**src/rtl/axi_burst_read_master_pkg.sv**
```systemverilog
// Shared constants, FSM state type and burst-size helper for the AXI4
// burst read master.
//   AXI_SIZE_4B / AXI_BURST_INCR / AXI_RESP_OKAY : fixed AXI encodings
//   AXI_PAGE_BYTES : 4 KB region that no burst may cross
//   rd_state_e     : master FSM states
//   burst_beats()  : beats of the next burst for a given page offset
package axi_burst_read_master_pkg;

  localparam logic [2:0]  AXI_SIZE_4B    = 3'b010;
  localparam logic [1:0]  AXI_BURST_INCR = 2'b01;
  localparam logic [1:0]  AXI_RESP_OKAY  = 2'b00;
  localparam int unsigned AXI_PAGE_BYTES = 4096;

  typedef enum logic [1:0] {
    ST_IDLE,
    ST_ADDR,
    ST_DATA,
    ST_FLUSH
  } rd_state_e;

  // min(remaining, max_burst, words left before the next 4 KB boundary).
  // page_off is word aligned, so the page term is always 1..1024.
  function automatic logic [8:0] burst_beats(input logic [11:0]  page_off,
                                             input logic [15:0]  remaining,
                                             input int unsigned  max_burst);
    logic [12:0] page_bytes;
    logic [16:0] page_words;
    logic [16:0] b;
    page_bytes = 13'(AXI_PAGE_BYTES) - {1'b0, page_off};
    page_words = {6'd0, page_bytes[12:2]};
    b = {1'b0, remaining};
    if (b > 17'(max_burst)) b = 17'(max_burst);
    if (b > page_words)     b = page_words;
    return b[8:0];
  endfunction

endpackage

```
**src/rtl/axi_burst_read_master_if.sv**
```systemverilog
// Bundle of the command, AXI4 read (AR/R) and output stream signals of the
// burst read master.
//   master modport : the read master's view (drives AR, rready, stream)
//   slave  modport : the environment's view (command source, memory, sink)
interface axi_burst_read_master_if #(
  parameter int ADDR_W = 32,
  parameter int DATA_W = 32,
  parameter int ID_W   = 4
);
  logic              cmd_valid;
  logic              cmd_ready;
  logic [ADDR_W-1:0] cmd_addr;
  logic [15:0]       cmd_words;
  logic              done;
  logic              err;

  logic [ID_W-1:0]   m_axi_arid;
  logic [ADDR_W-1:0] m_axi_araddr;
  logic [7:0]        m_axi_arlen;
  logic [2:0]        m_axi_arsize;
  logic [1:0]        m_axi_arburst;
  logic              m_axi_arvalid;
  logic              m_axi_arready;

  logic [ID_W-1:0]   m_axi_rid;
  logic [DATA_W-1:0] m_axi_rdata;
  logic [1:0]        m_axi_rresp;
  logic              m_axi_rlast;
  logic              m_axi_rvalid;
  logic              m_axi_rready;

  logic [DATA_W-1:0] out_data;
  logic              out_valid;
  logic              out_ready;
  logic              out_last;

  modport master (
    input  cmd_valid, cmd_addr, cmd_words,
    output cmd_ready, done, err,
    output m_axi_arid, m_axi_araddr, m_axi_arlen, m_axi_arsize, m_axi_arburst,
    output m_axi_arvalid,
    input  m_axi_arready,
    input  m_axi_rid, m_axi_rdata, m_axi_rresp, m_axi_rlast, m_axi_rvalid,
    output m_axi_rready,
    output out_data, out_valid, out_last,
    input  out_ready
  );

  modport slave (
    output cmd_valid, cmd_addr, cmd_words,
    input  cmd_ready, done, err,
    input  m_axi_arid, m_axi_araddr, m_axi_arlen, m_axi_arsize, m_axi_arburst,
    input  m_axi_arvalid,
    output m_axi_arready,
    output m_axi_rid, m_axi_rdata, m_axi_rresp, m_axi_rlast, m_axi_rvalid,
    input  m_axi_rready,
    input  out_data, out_valid, out_last,
    output out_ready
  );
endinterface

```
**src/rtl/axi_burst_read_master_stream_skid_buf2.sv**
```systemverilog
// Two-entry registered valid/ready buffer carrying a data word plus a last
// flag. The head register drives the output directly.
//   clk_i, rst_i            : clock, async active-high reset
//   in_valid_i/in_ready_o   : upstream handshake, in_data_i/in_last_i payload
//   out_valid_o/out_ready_i : downstream handshake, out_data_o/out_last_o
//   empty_o                 : no entries held
module axi_burst_read_master_stream_skid_buf2 #(
  parameter int DATA_W = 32
) (
  input  logic              clk_i,
  input  logic              rst_i,
  input  logic              in_valid_i,
  output logic              in_ready_o,
  input  logic [DATA_W-1:0] in_data_i,
  input  logic              in_last_i,
  output logic              out_valid_o,
  input  logic              out_ready_i,
  output logic [DATA_W-1:0] out_data_o,
  output logic              out_last_o,
  output logic              empty_o
);

  logic [1:0]        cnt_q, cnt_d;
  logic [DATA_W-1:0] head_data_q, head_data_d, tail_data_q, tail_data_d;
  logic              head_last_q, head_last_d, tail_last_q, tail_last_d;
  logic              push, pop;

  // Full buffer still accepts when the head leaves in the same cycle.
  assign in_ready_o  = (cnt_q != 2'd2) || out_ready_i;
  assign out_valid_o = (cnt_q != 2'd0);
  assign out_data_o  = head_data_q;
  assign out_last_o  = head_last_q;
  assign empty_o     = (cnt_q == 2'd0);

  assign push = in_valid_i && in_ready_o;
  assign pop  = out_valid_o && out_ready_i;

  always_comb begin
    cnt_d       = cnt_q;
    head_data_d = head_data_q;
    head_last_d = head_last_q;
    tail_data_d = tail_data_q;
    tail_last_d = tail_last_q;
    case (cnt_q)
      2'd0: begin
        if (push) begin
          head_data_d = in_data_i;
          head_last_d = in_last_i;
          cnt_d       = 2'd1;
        end
      end
      2'd1: begin
        if (push && pop) begin
          head_data_d = in_data_i;
          head_last_d = in_last_i;
        end else if (push) begin
          tail_data_d = in_data_i;
          tail_last_d = in_last_i;
          cnt_d       = 2'd2;
        end else if (pop) begin
          cnt_d = 2'd0;
        end
      end
      default: begin
        if (pop) begin
          head_data_d = tail_data_q;
          head_last_d = tail_last_q;
          if (push) begin
            tail_data_d = in_data_i;
            tail_last_d = in_last_i;
          end else begin
            cnt_d = 2'd1;
          end
        end
      end
    endcase
  end

  always_ff @(posedge clk_i or posedge rst_i) begin
    if (rst_i) begin
      cnt_q       <= 2'd0;
      head_data_q <= '0;
      head_last_q <= 1'b0;
      tail_data_q <= '0;
      tail_last_q <= 1'b0;
    end else begin
      cnt_q       <= cnt_d;
      head_data_q <= head_data_d;
      head_last_q <= head_last_d;
      tail_data_q <= tail_data_d;
      tail_last_q <= tail_last_d;
    end
  end

endmodule

```
**src/rtl/axi_burst_read_master.sv**
```systemverilog
// AXI4 read-only master: fetches cmd_words 32-bit words from cmd_addr as
// INCR bursts (<= MAX_BURST beats, never crossing 4 KB, one outstanding)
// and streams them out through a 2-entry buffer.
//   s_aclk, s_areset : clock, async active-high reset
//   bus (master)     : command, AXI AR/R channels, output word stream
//
// state    | meaning
// ST_IDLE  | cmd_ready high, waiting for a command
// ST_ADDR  | AR request for the next burst held until arready
// ST_DATA  | receiving the beats of the current burst
// ST_FLUSH | all beats received, waiting for the buffer to drain
module axi_burst_read_master
  import axi_burst_read_master_pkg::*;
#(
  parameter int ADDR_W    = 32,
  parameter int DATA_W    = 32,
  parameter int ID_W      = 4,
  parameter int ARID_VAL  = 0,
  parameter int MAX_BURST = 16
) (
  input logic                      s_aclk,
  input logic                      s_areset,
  axi_burst_read_master_if.master  bus
);

  rd_state_e         state_q, state_d;
  logic [ADDR_W-1:0] addr_q, addr_d;
  logic [15:0]       rem_q, rem_d;
  logic [15:0]       total_q, total_d;
  logic [15:0]       word_cnt_q, word_cnt_d;
  logic [8:0]        beat_cnt_q, beat_cnt_d;
  logic              err_q, err_d;

  logic [8:0]        beats;
  logic              final_beat;
  logic              rready;
  logic              r_hs;
  logic              buf_in_ready;
  logic              buf_empty;
  logic              word_last;
  logic              done;
  logic              unused_bits;

  assign beats      = burst_beats(addr_q[11:0], rem_q, MAX_BURST);
  assign final_beat = (beat_cnt_q == beats - 9'd1);
  assign rready     = (state_q == ST_DATA) && buf_in_ready;
  assign r_hs       = rready && bus.m_axi_rvalid;
  assign word_last  = ((word_cnt_q + 16'd1) == total_q);

  assign unused_bits = ^{bus.m_axi_rid, bus.cmd_addr[1:0]};

  always_comb begin
    state_d    = state_q;
    addr_d     = addr_q;
    rem_d      = rem_q;
    total_d    = total_q;
    word_cnt_d = word_cnt_q;
    beat_cnt_d = beat_cnt_q;
    err_d      = err_q;
    done       = 1'b0;
    case (state_q)
      ST_IDLE: begin
        if (bus.cmd_valid && !s_areset) begin
          addr_d     = {bus.cmd_addr[ADDR_W-1:2], 2'b00};
          rem_d      = bus.cmd_words;
          total_d    = bus.cmd_words;
          word_cnt_d = 16'd0;
          beat_cnt_d = 9'd0;
          err_d      = 1'b0;
          state_d    = (bus.cmd_words == 16'd0) ? ST_FLUSH : ST_ADDR;
        end
      end
      ST_ADDR: begin
        if (bus.m_axi_arready) state_d = ST_DATA;
      end
      ST_DATA: begin
        if (r_hs) begin
          word_cnt_d = word_cnt_q + 16'd1;
          if (bus.m_axi_rresp != AXI_RESP_OKAY) err_d = 1'b1;
          // rlast must coincide with the expected final beat; the burst
          // length is ours, so a wrong rlast only flags the error.
          if (bus.m_axi_rlast != final_beat) err_d = 1'b1;
          if (final_beat) begin
            beat_cnt_d = 9'd0;
            addr_d     = addr_q + (ADDR_W'(beats) << 2);
            rem_d      = rem_q - 16'(beats);
            state_d    = (rem_q == 16'(beats)) ? ST_FLUSH : ST_ADDR;
          end else begin
            beat_cnt_d = beat_cnt_q + 9'd1;
          end
        end
      end
      ST_FLUSH: begin
        if (buf_empty) begin
          done    = 1'b1;
          state_d = ST_IDLE;
        end
      end
      default: state_d = ST_IDLE;
    endcase
  end

  always_ff @(posedge s_aclk or posedge s_areset) begin
    if (s_areset) begin
      state_q    <= ST_IDLE;
      addr_q     <= '0;
      rem_q      <= 16'd0;
      total_q    <= 16'd0;
      word_cnt_q <= 16'd0;
      beat_cnt_q <= 9'd0;
      err_q      <= 1'b0;
    end else begin
      state_q    <= state_d;
      addr_q     <= addr_d;
      rem_q      <= rem_d;
      total_q    <= total_d;
      word_cnt_q <= word_cnt_d;
      beat_cnt_q <= beat_cnt_d;
      err_q      <= err_d;
    end
  end

  axi_burst_read_master_stream_skid_buf2 #(.DATA_W(DATA_W)) u_obuf (
    .clk_i       (s_aclk),
    .rst_i       (s_areset),
    .in_valid_i  ((state_q == ST_DATA) && bus.m_axi_rvalid),
    .in_ready_o  (buf_in_ready),
    .in_data_i   (bus.m_axi_rdata),
    .in_last_i   (word_last),
    .out_valid_o (bus.out_valid),
    .out_ready_i (bus.out_ready),
    .out_data_o  (bus.out_data),
    .out_last_o  (bus.out_last),
    .empty_o     (buf_empty)
  );

  // cmd_ready is gated by reset so it reads 0 while reset is held.
  assign bus.cmd_ready     = (state_q == ST_IDLE) && !s_areset;
  assign bus.done          = done;
  assign bus.err           = err_q;
  assign bus.m_axi_arid    = ID_W'(ARID_VAL);
  assign bus.m_axi_araddr  = addr_q;
  assign bus.m_axi_arlen   = (state_q == ST_ADDR) ? 8'(beats - 9'd1) : 8'd0;
  assign bus.m_axi_arsize  = AXI_SIZE_4B;
  assign bus.m_axi_arburst = AXI_BURST_INCR;
  assign bus.m_axi_arvalid = (state_q == ST_ADDR);
  assign bus.m_axi_rready  = rready;

endmodule
```
**src/flat_wrapper.sv**
```systemverilog
// flat-port wrapper written by rule: the top's interface ports become plain ports
module axi_burst_read_master_flat import axi_burst_read_master_pkg::*;
#(
  parameter int ADDR_W    = 32,
  parameter int DATA_W    = 32,
  parameter int ID_W      = 4,
  parameter int ARID_VAL  = 0,
  parameter int MAX_BURST = 16
)
  (s_aclk, s_areset, bus_cmd_valid, bus_cmd_addr, bus_cmd_words, bus_cmd_ready, bus_done, bus_err, bus_m_axi_arid, bus_m_axi_araddr, bus_m_axi_arlen, bus_m_axi_arsize, bus_m_axi_arburst, bus_m_axi_arvalid, bus_m_axi_arready, bus_m_axi_rid, bus_m_axi_rdata, bus_m_axi_rresp, bus_m_axi_rlast, bus_m_axi_rvalid, bus_m_axi_rready, bus_out_data, bus_out_valid, bus_out_last, bus_out_ready);
  axi_burst_read_master_if #(.ADDR_W(ADDR_W), .DATA_W(DATA_W), .ID_W(ID_W)) bus_i ();
  input logic s_aclk;
  input logic s_areset;
  input wire logic [$bits(bus_i.cmd_valid)-1:0] bus_cmd_valid;
  input wire logic [$bits(bus_i.cmd_addr)-1:0] bus_cmd_addr;
  input wire logic [$bits(bus_i.cmd_words)-1:0] bus_cmd_words;
  output wire logic [$bits(bus_i.cmd_ready)-1:0] bus_cmd_ready;
  output wire logic [$bits(bus_i.done)-1:0] bus_done;
  output wire logic [$bits(bus_i.err)-1:0] bus_err;
  output wire logic [$bits(bus_i.m_axi_arid)-1:0] bus_m_axi_arid;
  output wire logic [$bits(bus_i.m_axi_araddr)-1:0] bus_m_axi_araddr;
  output wire logic [$bits(bus_i.m_axi_arlen)-1:0] bus_m_axi_arlen;
  output wire logic [$bits(bus_i.m_axi_arsize)-1:0] bus_m_axi_arsize;
  output wire logic [$bits(bus_i.m_axi_arburst)-1:0] bus_m_axi_arburst;
  output wire logic [$bits(bus_i.m_axi_arvalid)-1:0] bus_m_axi_arvalid;
  input wire logic [$bits(bus_i.m_axi_arready)-1:0] bus_m_axi_arready;
  input wire logic [$bits(bus_i.m_axi_rid)-1:0] bus_m_axi_rid;
  input wire logic [$bits(bus_i.m_axi_rdata)-1:0] bus_m_axi_rdata;
  input wire logic [$bits(bus_i.m_axi_rresp)-1:0] bus_m_axi_rresp;
  input wire logic [$bits(bus_i.m_axi_rlast)-1:0] bus_m_axi_rlast;
  input wire logic [$bits(bus_i.m_axi_rvalid)-1:0] bus_m_axi_rvalid;
  output wire logic [$bits(bus_i.m_axi_rready)-1:0] bus_m_axi_rready;
  output wire logic [$bits(bus_i.out_data)-1:0] bus_out_data;
  output wire logic [$bits(bus_i.out_valid)-1:0] bus_out_valid;
  output wire logic [$bits(bus_i.out_last)-1:0] bus_out_last;
  input wire logic [$bits(bus_i.out_ready)-1:0] bus_out_ready;
  assign bus_i.cmd_valid = bus_cmd_valid;
  assign bus_i.cmd_addr = bus_cmd_addr;
  assign bus_i.cmd_words = bus_cmd_words;
  assign bus_cmd_ready = bus_i.cmd_ready;
  assign bus_done = bus_i.done;
  assign bus_err = bus_i.err;
  assign bus_m_axi_arid = bus_i.m_axi_arid;
  assign bus_m_axi_araddr = bus_i.m_axi_araddr;
  assign bus_m_axi_arlen = bus_i.m_axi_arlen;
  assign bus_m_axi_arsize = bus_i.m_axi_arsize;
  assign bus_m_axi_arburst = bus_i.m_axi_arburst;
  assign bus_m_axi_arvalid = bus_i.m_axi_arvalid;
  assign bus_i.m_axi_arready = bus_m_axi_arready;
  assign bus_i.m_axi_rid = bus_m_axi_rid;
  assign bus_i.m_axi_rdata = bus_m_axi_rdata;
  assign bus_i.m_axi_rresp = bus_m_axi_rresp;
  assign bus_i.m_axi_rlast = bus_m_axi_rlast;
  assign bus_i.m_axi_rvalid = bus_m_axi_rvalid;
  assign bus_m_axi_rready = bus_i.m_axi_rready;
  assign bus_out_data = bus_i.out_data;
  assign bus_out_valid = bus_i.out_valid;
  assign bus_out_last = bus_i.out_last;
  assign bus_i.out_ready = bus_out_ready;
  axi_burst_read_master #(.ADDR_W(ADDR_W), .DATA_W(DATA_W), .ID_W(ID_W), .ARID_VAL(ARID_VAL), .MAX_BURST(MAX_BURST)) u_core (.s_aclk(s_aclk), .s_areset(s_areset), .bus(bus_i));
endmodule
```
**config.mk**
```make
export PLATFORM = asap7
export DESIGN_NAME = axi_burst_read_master_flat
export DESIGN_NICKNAME = d
export VERILOG_FILES = /design/src/rtl/axi_burst_read_master_pkg.sv /design/src/rtl/axi_burst_read_master_if.sv /design/src/rtl/axi_burst_read_master_stream_skid_buf2.sv /design/src/rtl/axi_burst_read_master.sv /design/src/flat_wrapper.sv
export SDC_FILE = /design/constraint.sdc
export NUM_CORES = 1
export LEC_CHECK = 0
export BUFFER_PORTS_ARGS = -buffer_cell BUFx4_ASAP7_75t_R
export CAP_MARGIN = 20
export CORE_MARGIN = 1.5
export CORE_UTILIZATION = 35
export CORNER = BC
export CTS_CLUSTER_SIZE = 12
export DETAILED_ROUTE_END_ITERATION = 10
export GPL_TIMING_DRIVEN = 0
export PLACE_DENSITY = 0.65
export SKIP_CTS_REPAIR_TIMING = 1
export SLEW_MARGIN = 25
export SYNTH_ARGS = -nofsm -noshare
export SYNTH_HDL_FRONTEND = slang
export SYNTH_HIERARCHICAL = 1
export SYNTH_MINIMUM_KEEP_SIZE = 0
export SYNTH_SLANG_ARGS = --single-unit
```
**constraint.sdc**
```tcl
# times in ps, capacitances in fF
create_clock -name s_aclk -period 500 [get_ports s_aclk]
set_input_delay 50 -clock s_aclk [delete_from_list [all_inputs] [get_ports s_aclk]]
set_output_delay 50 -clock s_aclk [all_outputs]
set_load 10 [all_outputs]
```
==> results of run 1 <==
routing by layer:
metal | up-vias | share of wire, %
M5 | 0 | 3.2
M3 | 813 | 47
M7 | - | 0
M6 | 0 | 0
M2 | 6952 | 39
M1 | 4596 | -
M4 | 114 | 11
layout by cell type (no fill, tap or decap), types with 18 or more instances in the layout:
cell	count
NAND2x1	74
AND2x2	26
XNOR2x2	18
OR3x1	79
AND3x1	45
OAI21x1	28
AO22x1	18
OA21x2	127
NOR2x1	58
BUFx2	110
AO21x1	110
INVx1	147
DFFASRHQNx1	158
BUFx4	164
AOI21x1	29
TIEHIx1	160
registers in the layout, summed over array words and instances, names as in the netlist:
signal / count
u_core/u_obuf/cnt_q: 2
u_core/u_obuf/tail_data_q: 32
u_core/bus.err: 1
u_core/u_obuf/out_last_o: 1
u_core/u_obuf/tail_last_q: 1
u_core/state_q: 2
u_core/total_q: 16
u_core/bus.m_axi_araddr: 30
u_core/u_obuf/out_data_o: 32
u_core/word_cnt_q: 16
u_core/beat_cnt_q: 9
u_core/rem_q: 16
worst paths after layout:
check,end,start,slack [ps],depth (start not counted)
min,u_core/rem_q[9],bus_cmd_words[9],5,3
max reg2reg,u_core/bus.m_axi_araddr[16],u_core/rem_q[8],25,16
max,u_core/bus.m_axi_araddr[16],u_core/rem_q[8],25,16
min in group asynchronous,u_core/bus.err,s_areset,9,3
max in group asynchronous,u_core/bus.m_axi_araddr[4],s_areset,399,5
min reg2reg,u_core/bus.m_axi_araddr[10],u_core/bus.m_axi_araddr[10],43,1
cell type report:
cell class	count	area [sq um]	share of cell area [%]
tie	169	7.392	3.869
multi-input combinational	769	79.40	41.56
clock inverter	9	1.312	0.6869
sequential	158	59.89	31.35
timing repair buffer	206	20.70	10.84
tap	152	4.432	2.320
clock buffer	23	4.374	2.290
inverter	150	6.619	3.465
buffer	87	6.911	3.617
power by group through the flow:
stage | Clock [mW] | Combinational (mW) | Sequential (mW)
global route | 0.483 | 2.19 | 1.03
detailed placement | 0 | 2.11 | 1.03
global placement | 0 | 2.09 | 1.03
floorplan | 0 | 1.72 | 1.00
CTS | 0.466 | 2.11 | 1.02
finish | 0.462 | 2.12 | 1.02
logic make-up after synthesis:
kind of cell	share of synthesized area, %
adders and majority gates	0.7818
xor gates and xnor gates	3.261
DFF	39.17
and+or+nand+nor	21.00
other	0.08581
buffers and inverters	8.820
AOI/OAI and AO/OA	26.88
per-stage QoR:
| step | setup slack (ps) | hold slack, ps | total power [mW] |
|---|---|---|---|
| 5_1_grt | 13.53 | 0.1848 | 3.712 |
| 4_1_cts | 27.86 | -8.645 | 3.596 |
| 2_1_floorplan | 52.73 | 39.34 | 2.720 |
| 6_report | 24.90 | 4.709 | 3.603 |
| 3_3_place_gp | 35.87 | 41.28 | 3.120 |
| 3_5_place_dp | 34.59 | 41.24 | 3.134 |
worst max-delay path, cell delays in order (launching register included):
cell and delay (ps):
DFFASRHQNx1 60, AND4x1 41, AND5x1 40, OR2x2 18
AND4x2 35, OAI21x1 25, BUFx4f 27, AO21x1 16
BUFx2 22, FAx1 30, MAJx2 29, AO21x1 15
AO21x1 14, BUFx2 24, OR4x1 18, XNOR2x2 21
OA21x2 15
==> out/qor.txt, run 1 <==
DP Area -> 182.5 sq um
Effective utilization at floorplan -> 35.75%
Vias in the first global route -> 11020
WL/cell -> 2.405 um
Final RePlAce weighted congestion -> 0.5530
Result of the run -> finished clean
Max Transition Viols Final -> 0
Netlist area before placement -> 152.9 sq um
Synth Flop Type -> DFFASRHQNx1
Total CTS buffers -> 17
Worst-case headroom to the max-slew limit -> 68.98%
Floorplan die width -> 23.90 um
Syn Inst Count -> 1167
Cell chosen for the clock root -> BUFx4
First-pass GRT wire length -> 6185 um
Yosys synthesis warning count -> 34
Iter 0 DRT Violations -> 210
Filler cell count in the final layout -> 2176
Num Clock Sinks -> 158
Part of the total power dissipated in the clock network -> 12.8%
Top-count cell post-synth -> DFFASRHQNx1
Number of nets in the final layout -> 1653
Layout overhead on the synthesized area -> 24.93%
Internal power summed over all cells -> 1.968 mW
Fin cells -> 1723
Setup repair after global routing missed its margin -> no
Fin area -> 191.0 sq um
Clock slew at reported path FFs -> 12 ps
Post-detailed-route DRC marker count -> 0
Switching Fraction -> 45.38%
Area fraction of the dominant cell type after synthesis -> 39.17%
Min Clock Period, post-route -> 475.1 ps
Rows -> 76
Routed M2 length -> 1608 um
FFs w/ async S/R, synth -> 100.0%
Launching element type of the critical path -> flip-flop
Worst setup skew after layout -> 5.469 ps
M3 wirelength from detailed routing -> 1957 um
Sequential cell area fraction in the yosys report -> 39.17%
Total global routing track utilization -> 8.681%
Number of antenna cells inserted -> 0
Power share of the combinational group -> 58.9%
Leading post-synthesis cells by cell area -> DFFASRHQNx1 (39%), OA21x2 (8.5%), AO21x1 (6.3%)
# IOs -> 181
Number of distinct standard cells referenced by the synthesized netlist -> 46
Ratio of cells with drive above 1 in the final layout -> 36.03%
Maximum net fanout on the critical path -> 10
Critical Path AT -> 527 ps
CTS tree -> done
Part of the total power dissipated in sequential elements -> 28.3%
Via Count -> 12480
Final setup violation count -> 0
Highest attainable clock frequency -> 2.105 GHz
GRT busiest layer -> M2
Clock insertion delay at the later pin of the skew report -> 67 ps
Buffers added on ports -> 163
Height of the die -> 23.90 um
Core region area -> 427.7 sq um
DRT Wirelength -> 4144 um
Number of register bits inferred by synthesis -> 158
Routed via count divided by cell count -> 7.240
ANT nets after route -> 0
Clock Tree Buf Depth -> 2
Final hold violation count -> 0
Final core utilization -> 44.67%
Switching Power -> 1.635 mW
Class of the most critical hold timing path -> primary input to flip-flop
Global route total overflow -> 0
Max-cap violations -> 0
Data required time at the worst endpoint -> 552 ps
M2 demand-to-capacity share in global routing -> 20.21%
IR drop worst, VDD -> 0.006715 V
Post-synth top cells -> DFFASRHQNx1 (158), INVx1 (149), OA21x2 (127)
Portion of the clock cycle consumed by the worst path in the final layout -> 95.02%
Kind of critical path -> flip-flop to flip-flop
Leakage Power -> 102.5 nW
Average instance area after synthesis -> 0.1310 sq um
Half-perimeter wire length after detailed placement -> 3135 um
Cell type with the highest aggregate area in the netlist -> DFFASRHQNx1
Instance count after placement with tap cells included -> 1652
Worst slew pin tran -> 99.27 ps
Total Die Area -> 571.3 sq um
M4 Usage GRT -> 3.272%
Total Neg Setup Slack -> 0 ps
H-tree depth reported by CTS -> 4
Global Route M3 Usage -> 16.72%
Power density of the placed cells -> 18860 nW/um^2
DR WL M4 -> 446 um
Pin count of the biggest net entering global routing -> 44
Capturing element type of the critical path -> flip-flop
Number of search-and-repair iterations in the first detailed-routing pass -> 4
Power figures use the tool's default switching activity.
==> inputs of run 2 (changes only) <==
- PLACE_DENSITY: 0.65 -> 0.67
- clock period: 500 -> 430 ps (I/O delays scaled with it)
==> run 2 against run 1 <==
- power grew 17%
- clock-buffer cell count shrank 1
- sequential share of layout area decreased by 0.56 points
- first-iteration DRC count up 78%
- largest cell class unchanged
==> out/qor.txt, run 2 (same netlist as run 1, synthesis figures left out) <==
Result of the run -> finished clean
Number of antenna cells inserted -> 0
Data required time at the worst endpoint -> 480 ps
Ratio of cells with drive above 1 in the final layout -> 37.97%
Top library cells by usage in the layout, fill and taps aside -> BUFx4 (163), TIEHIx1 (160), DFFASRHQNx1 (158)
Worst setup skew after layout -> 4.181 ps
Core region area -> 427.7 sq um
H-tree depth reported by CTS -> 4
Total global routing track utilization -> 8.505%
Clock insertion delay at the later pin of the skew report -> 65 ps
Fin cells -> 1761
Highest attainable clock frequency -> 2.375 GHz
Vias in the first global route -> 10950
Logic depth of the worst register-to-register path -> 15
Portion of the clock cycle consumed by the worst path in the final layout -> 97.90%
Routed via count divided by cell count -> 7.227
Buffers added on ports -> 163
PnR Total Power -> 4.203 mW
Final RePlAce weighted congestion -> 0.5785
Capturing element type of the critical path -> flip-flop
First-pass GRT wire length -> 6146 um
Class of the most critical hold timing path -> primary input to async pin
Num Clock Sinks -> 158
DRT Wirelength -> 4139 um
Launching element type of the critical path -> flip-flop
Reg2reg end -> u_core/rem_q[1]
Register-to-Register Setup Slack -> 9 ps
Via Count -> 12730
Total CTS buffers -> 17
Final hold violation count -> 0
Rows -> 76
Global route total overflow -> 0
CTS tree -> done
Half-perimeter wire length after detailed placement -> 3126 um
Floorplan die width -> 23.90 um
Max Transition Viols Final -> 0
Kind of critical path -> flip-flop to flip-flop
Number of nets in the final layout -> 1691
Cell chosen for the clock root -> BUFx4
ANT nets after route -> 0
Commonest non-fill, non-tap cell in the layout -> BUFx4
Iter 0 DRT Violations -> 374
Maximum net fanout on the critical path -> 10
Critical Path AT -> 471 ps
Worst-case headroom to the max-slew limit -> 74.09%
Number of search-and-repair iterations in the first detailed-routing pass -> 4
Min Clock Period, post-route -> 421.0 ps
Final core utilization -> 45.47%
Power density of the placed cells -> 21610 nW/um^2
WL/cell -> 2.350 um
Worst slew pin tran -> 82.90 ps
Pin count of the biggest net entering global routing -> 41
# IOs -> 181
Clock Tree Buf Depth -> 2
Clock slew at reported path FFs -> 13 ps
Height of the die -> 23.90 um
Startpoint of the worst register-to-register path -> u_core/rem_q[10]
Max-cap violations -> 0
Leakage Power -> 106.7 nW
IR drop worst, VDD -> 0.006443 V
Post-detailed-route DRC marker count -> 0
Effective utilization at floorplan -> 35.75%
Total Die Area -> 571.3 sq um
Layout overhead on the synthesized area -> 27.19%
Filler cell count in the final layout -> 2187
Instance count after placement with tap cells included -> 1652
Final setup violation count -> 0
Worst slack on hold paths -> 5.776 ps
==> run 2: final cells by class <==
| cell class | count | area, sq um | share of cell area, % |
|---|---|---|---|
| inverters | 150 | 6.678 | 3.433 |
| plain buffers | 86 | 6.896 | 3.546 |
| clock buffers | 22 | 4.155 | 2.136 |
| clock inverters | 10 | 1.341 | 0.6897 |
| multi-input cells | 769 | 79.61 | 40.93 |
| well taps | 152 | 4.432 | 2.279 |
| flip-flops and latches | 158 | 59.89 | 30.79 |
| tie cells | 169 | 7.392 | 3.801 |
| repair buffers | 245 | 24.10 | 12.39 |
==> run 2: worst max path at each step <==
stage / startpoint / end
after CTS: u_core/rem_q[8] / u_core/bus.m_axi_araddr[30]
final: u_core/rem_q[10] / u_core/rem_q[1]
after floorplan: u_core/bus.m_axi_araddr[5] / u_core/bus.m_axi_araddr[16]
after global placement: u_core/rem_q[8] / u_core/bus.m_axi_araddr[30]
after global routing: u_core/rem_q[10] / bus_m_axi_arlen[1]
after detailed placement: u_core/rem_q[8] / u_core/bus.m_axi_araddr[30]
==> run 2: worst max-delay path, cell delays in order, from the launching register on <==
cell and delay, ps:
DFFASRHQNx1 57, AND4x2 37, AND5x2 34, OR2x2 16
AND4x2 35, OAI21x1 15, BUFx3 20, AOI21x1 16
BUFx6f 17, AND4x1 24, OAI22x1 10, AOI21x1 26
OA21x2 28, BUFx6f 18, BUFx3 26, OA21x2 21
==> run 2: layer usage <==
metal / global-route usage [%] / part of all wire (%) / routed length (um)
M2: 19.34 / 37 / 1512
M3: 16.93 / 49 / 2021
M4: 2.986 / 11 / 475
M5: 2.349 / 3.1 / 129
M6: 0 / 0 / 0
M7: 0 / 0 / 0
==> run 2: power by group <==
part | switching, mW | total [mW] | leakage (nW) | internal (mW)
clock | 0.238 | 0.521 | 4.61 | 0.283
sequential | 0.263 | 1.19 | 18.2 | 0.922
combinational | 1.40 | 2.50 | 83.9 | 1.09
total | 1.91 | 4.20 | 107 | 2.30
==> run 2: per-stage QoR <==
stage / worst slack [ps] / setup TNS [ps] / instance area (sq um)
floorplan: 0.06151 / 0 / 160.2
global placement: -28.96 / -216.0 / 181.3
detailed placement: -30.13 / -237.9 / 182.6
CTS: -35.30 / -368.5 / 188.1
global route: -0.3720 / -0.3720 / 194.5
finish: 9.029 / 0 / 194.5
==> inputs of run 3 (changes only) <==
- REMOVE_ABC_BUFFERS: default -> 1
==> run 3 against run 2 <==
- combinational power is essentially flat
- sequential share of layout area grew 0.38 points
- cell area shrank 1.2%
- maximum frequency shrank 1.2%
- first-iteration DRC count shrank 25%
- critical path type unchanged
- die area is the same
- utilization shrank 0.56 points
- power grew 0.28%
- register-to-register slack lost 5 ps
- via count shrank 3.8%
- global-route usage shrank 0.80 points
==> out/qor.txt, run 3 (same netlist as run 1, synthesis figures left out) <==
Result of the run -> finished clean
Top library cells by usage in the layout, fill and taps aside -> BUFx4 (163), TIEHIx1 (160), DFFASRHQNx1 (158)
Num Clock Sinks -> 158
Half-perimeter wire length after detailed placement -> 2673 um
Launching element type of the critical path -> flip-flop
Highest cell delay on the worst timing path -> 53 ps
Fin area -> 192.1 sq um
Setup repair after global routing missed its margin -> yes
Post-detailed-route DRC marker count -> 0
Buffers added on ports -> 163
Critical path buffers and inverters -> 4
Effective utilization at floorplan -> 35.75%
Area used by multi-input combinational logic -> 80.44 sq um
Max-cap violations -> 0
IR drop worst, VDD -> 0.006827 V
Rows -> 76
Worst slew pin tran -> 231.5 ps
Cell breakdown of the critical path -> AND4x2 > AND4x2 > AO221x1 > AND4x2 > OAI21x1 > BUFx6f > BUFx3 > NAND2x1 > AND3x1 > OAI22x1 > AOI21x1 > OAI21x1 > BUFx3 > BUFx6f > AO21x1 > AOI22x1
Global route total overflow -> 0
Filler cell count in the final layout -> 2084
Worst path slowest cell -> DFFASRHQNx1
M4 Usage GRT -> 2.864%
Max Transition Viols Final -> 0
Global Route M3 Usage -> 14.80%
Logic depth of the worst register-to-register path -> 16
WL/cell -> 2.257 um
Worst-case headroom to the max-slew limit -> 27.67%
Floorplan die width -> 23.90 um
Worst setup skew after layout -> 6.360 ps
Total CTS buffers -> 17
Critical Path AT -> 474 ps
Commonest non-fill, non-tap cell in the layout -> BUFx4
Iter 0 DRT Violations -> 281
Vias in the first global route -> 10610
Routed via count divided by cell count -> 7.182
Power density of the placed cells -> 21940 nW/um^2
Clock slew at reported path FFs -> 13 ps
Minimum setup slack in the final design -> 3.910 ps
Number of antenna cells inserted -> 0
Crit-path most repeated cell -> AND4x2
Kind of critical path -> flip-flop to flip-flop
Total Die Area -> 571.3 sq um
Final hold violation count -> 0
Final setup violation count -> 0
Number of cells on the worst hold path -> 3
Capturing element type of the critical path -> flip-flop
DRT Wirelength -> 3849 um
Height of the die -> 23.90 um
Via Count -> 12250
Cell chosen for the clock root -> BUFx4
DP Area -> 176.6 sq um
Leakage Power -> 105.3 nW
Cell family with the largest share of critical-path delay -> simple AND/OR/NAND/NOR gates
Clock Tree Buf Depth -> 2
Final RePlAce weighted congestion -> 0.5362
# IOs -> 181
Setup Slack @ Placement -> -140.7 ps
First-pass GRT wire length -> 5677 um
Number of search-and-repair iterations in the first detailed-routing pass -> 4
Core region area -> 427.7 sq um
Final core utilization -> 44.91%
Number of nets in the final layout -> 1636
Pin count of the biggest net entering global routing -> 70
FF+latch area -> 59.89 sq um
M2 demand-to-capacity share in global routing -> 18.22%
H-tree depth reported by CTS -> 4
GRT busiest layer -> M2
Critical path depth -> 16
ANT nets after route -> 0
Layout overhead on the synthesized area -> 25.63%
Clock insertion delay at the later pin of the skew report -> 66 ps
Maximum net fanout on the critical path -> 12
CTS tree -> done
Ratio of cells with drive above 1 in the final layout -> 35.99%
Min Clock Period, post-route -> 426.1 ps
Portion of the clock cycle consumed by the worst path in the final layout -> 99.09%
Highest attainable clock frequency -> 2.347 GHz
Class of the most critical hold timing path -> primary input to flip-flop
Data required time at the worst endpoint -> 477 ps
Total global routing track utilization -> 7.708%
-- run 3: layout make-up --
type                    instances  area share [%]
clock buffers                  23           2.254
well taps                     152           2.307
repair buffers                274           14.75
multi-input cells             771           41.87
clock inverters                 8          0.3491
tie cells                     169           3.848
flip-flops and latches        158           31.18
inverters                     150           3.446
-- run 3: path summary, 6_finish.rpt --
path	from	endpoint	slack [ps]
setup / recovery	u_core/rem_q[9]	u_core/bus.m_axi_araddr[18]	4
hold / removal	bus_cmd_addr[28]	u_core/bus.m_axi_araddr[28]	5
setup reg to reg	u_core/rem_q[9]	u_core/bus.m_axi_araddr[18]	4
hold reg to reg	u_core/bus.m_axi_araddr[10]	u_core/bus.m_axi_araddr[10]	42
max in group asynchronous	s_areset	u_core/u_obuf/out_data_o[28]	326
min in group asynchronous	s_areset	u_core/bus.err	8
-- run 3: report_power, final --
group,total [mW],internal (mW),switching [mW]
logic,2.48,1.13,1.34
registers,1.22,0.922,0.301
clock network,0.516,0.289,0.228
-- run 3: per-stage QoR --
step / instances / power, mW / hold WS (ps) / setup TNS (ps)
after floorplan: 1246 / 3.086 / 39.36 / -1695
after global placement: 1561 / 3.535 / 40.59 / -6995
after detailed placement: 1569 / 3.564 / 41.36 / -5737
after CTS: 1600 / 4.083 / -6.695 / -6010
after global routing: 1705 / 4.344 / 0.6696 / -17.02
final: 1705 / 4.215 / 4.743 / 0
-- run 3: layer usage --
metal  vias up  wire length, um  share of wire [%]
M4          97              393                 10
M3         785             1850                 48
M2        6797             1488                 39
M5           2              117                3.0
M1        4564                -                  -
M6           0                0                  0
M7           -                0                  0
-- run 3: tightest hold or removal path: stages --
cell      delay (ps)
BUFx4             16
OAI22x1            9
AOI221x1          11
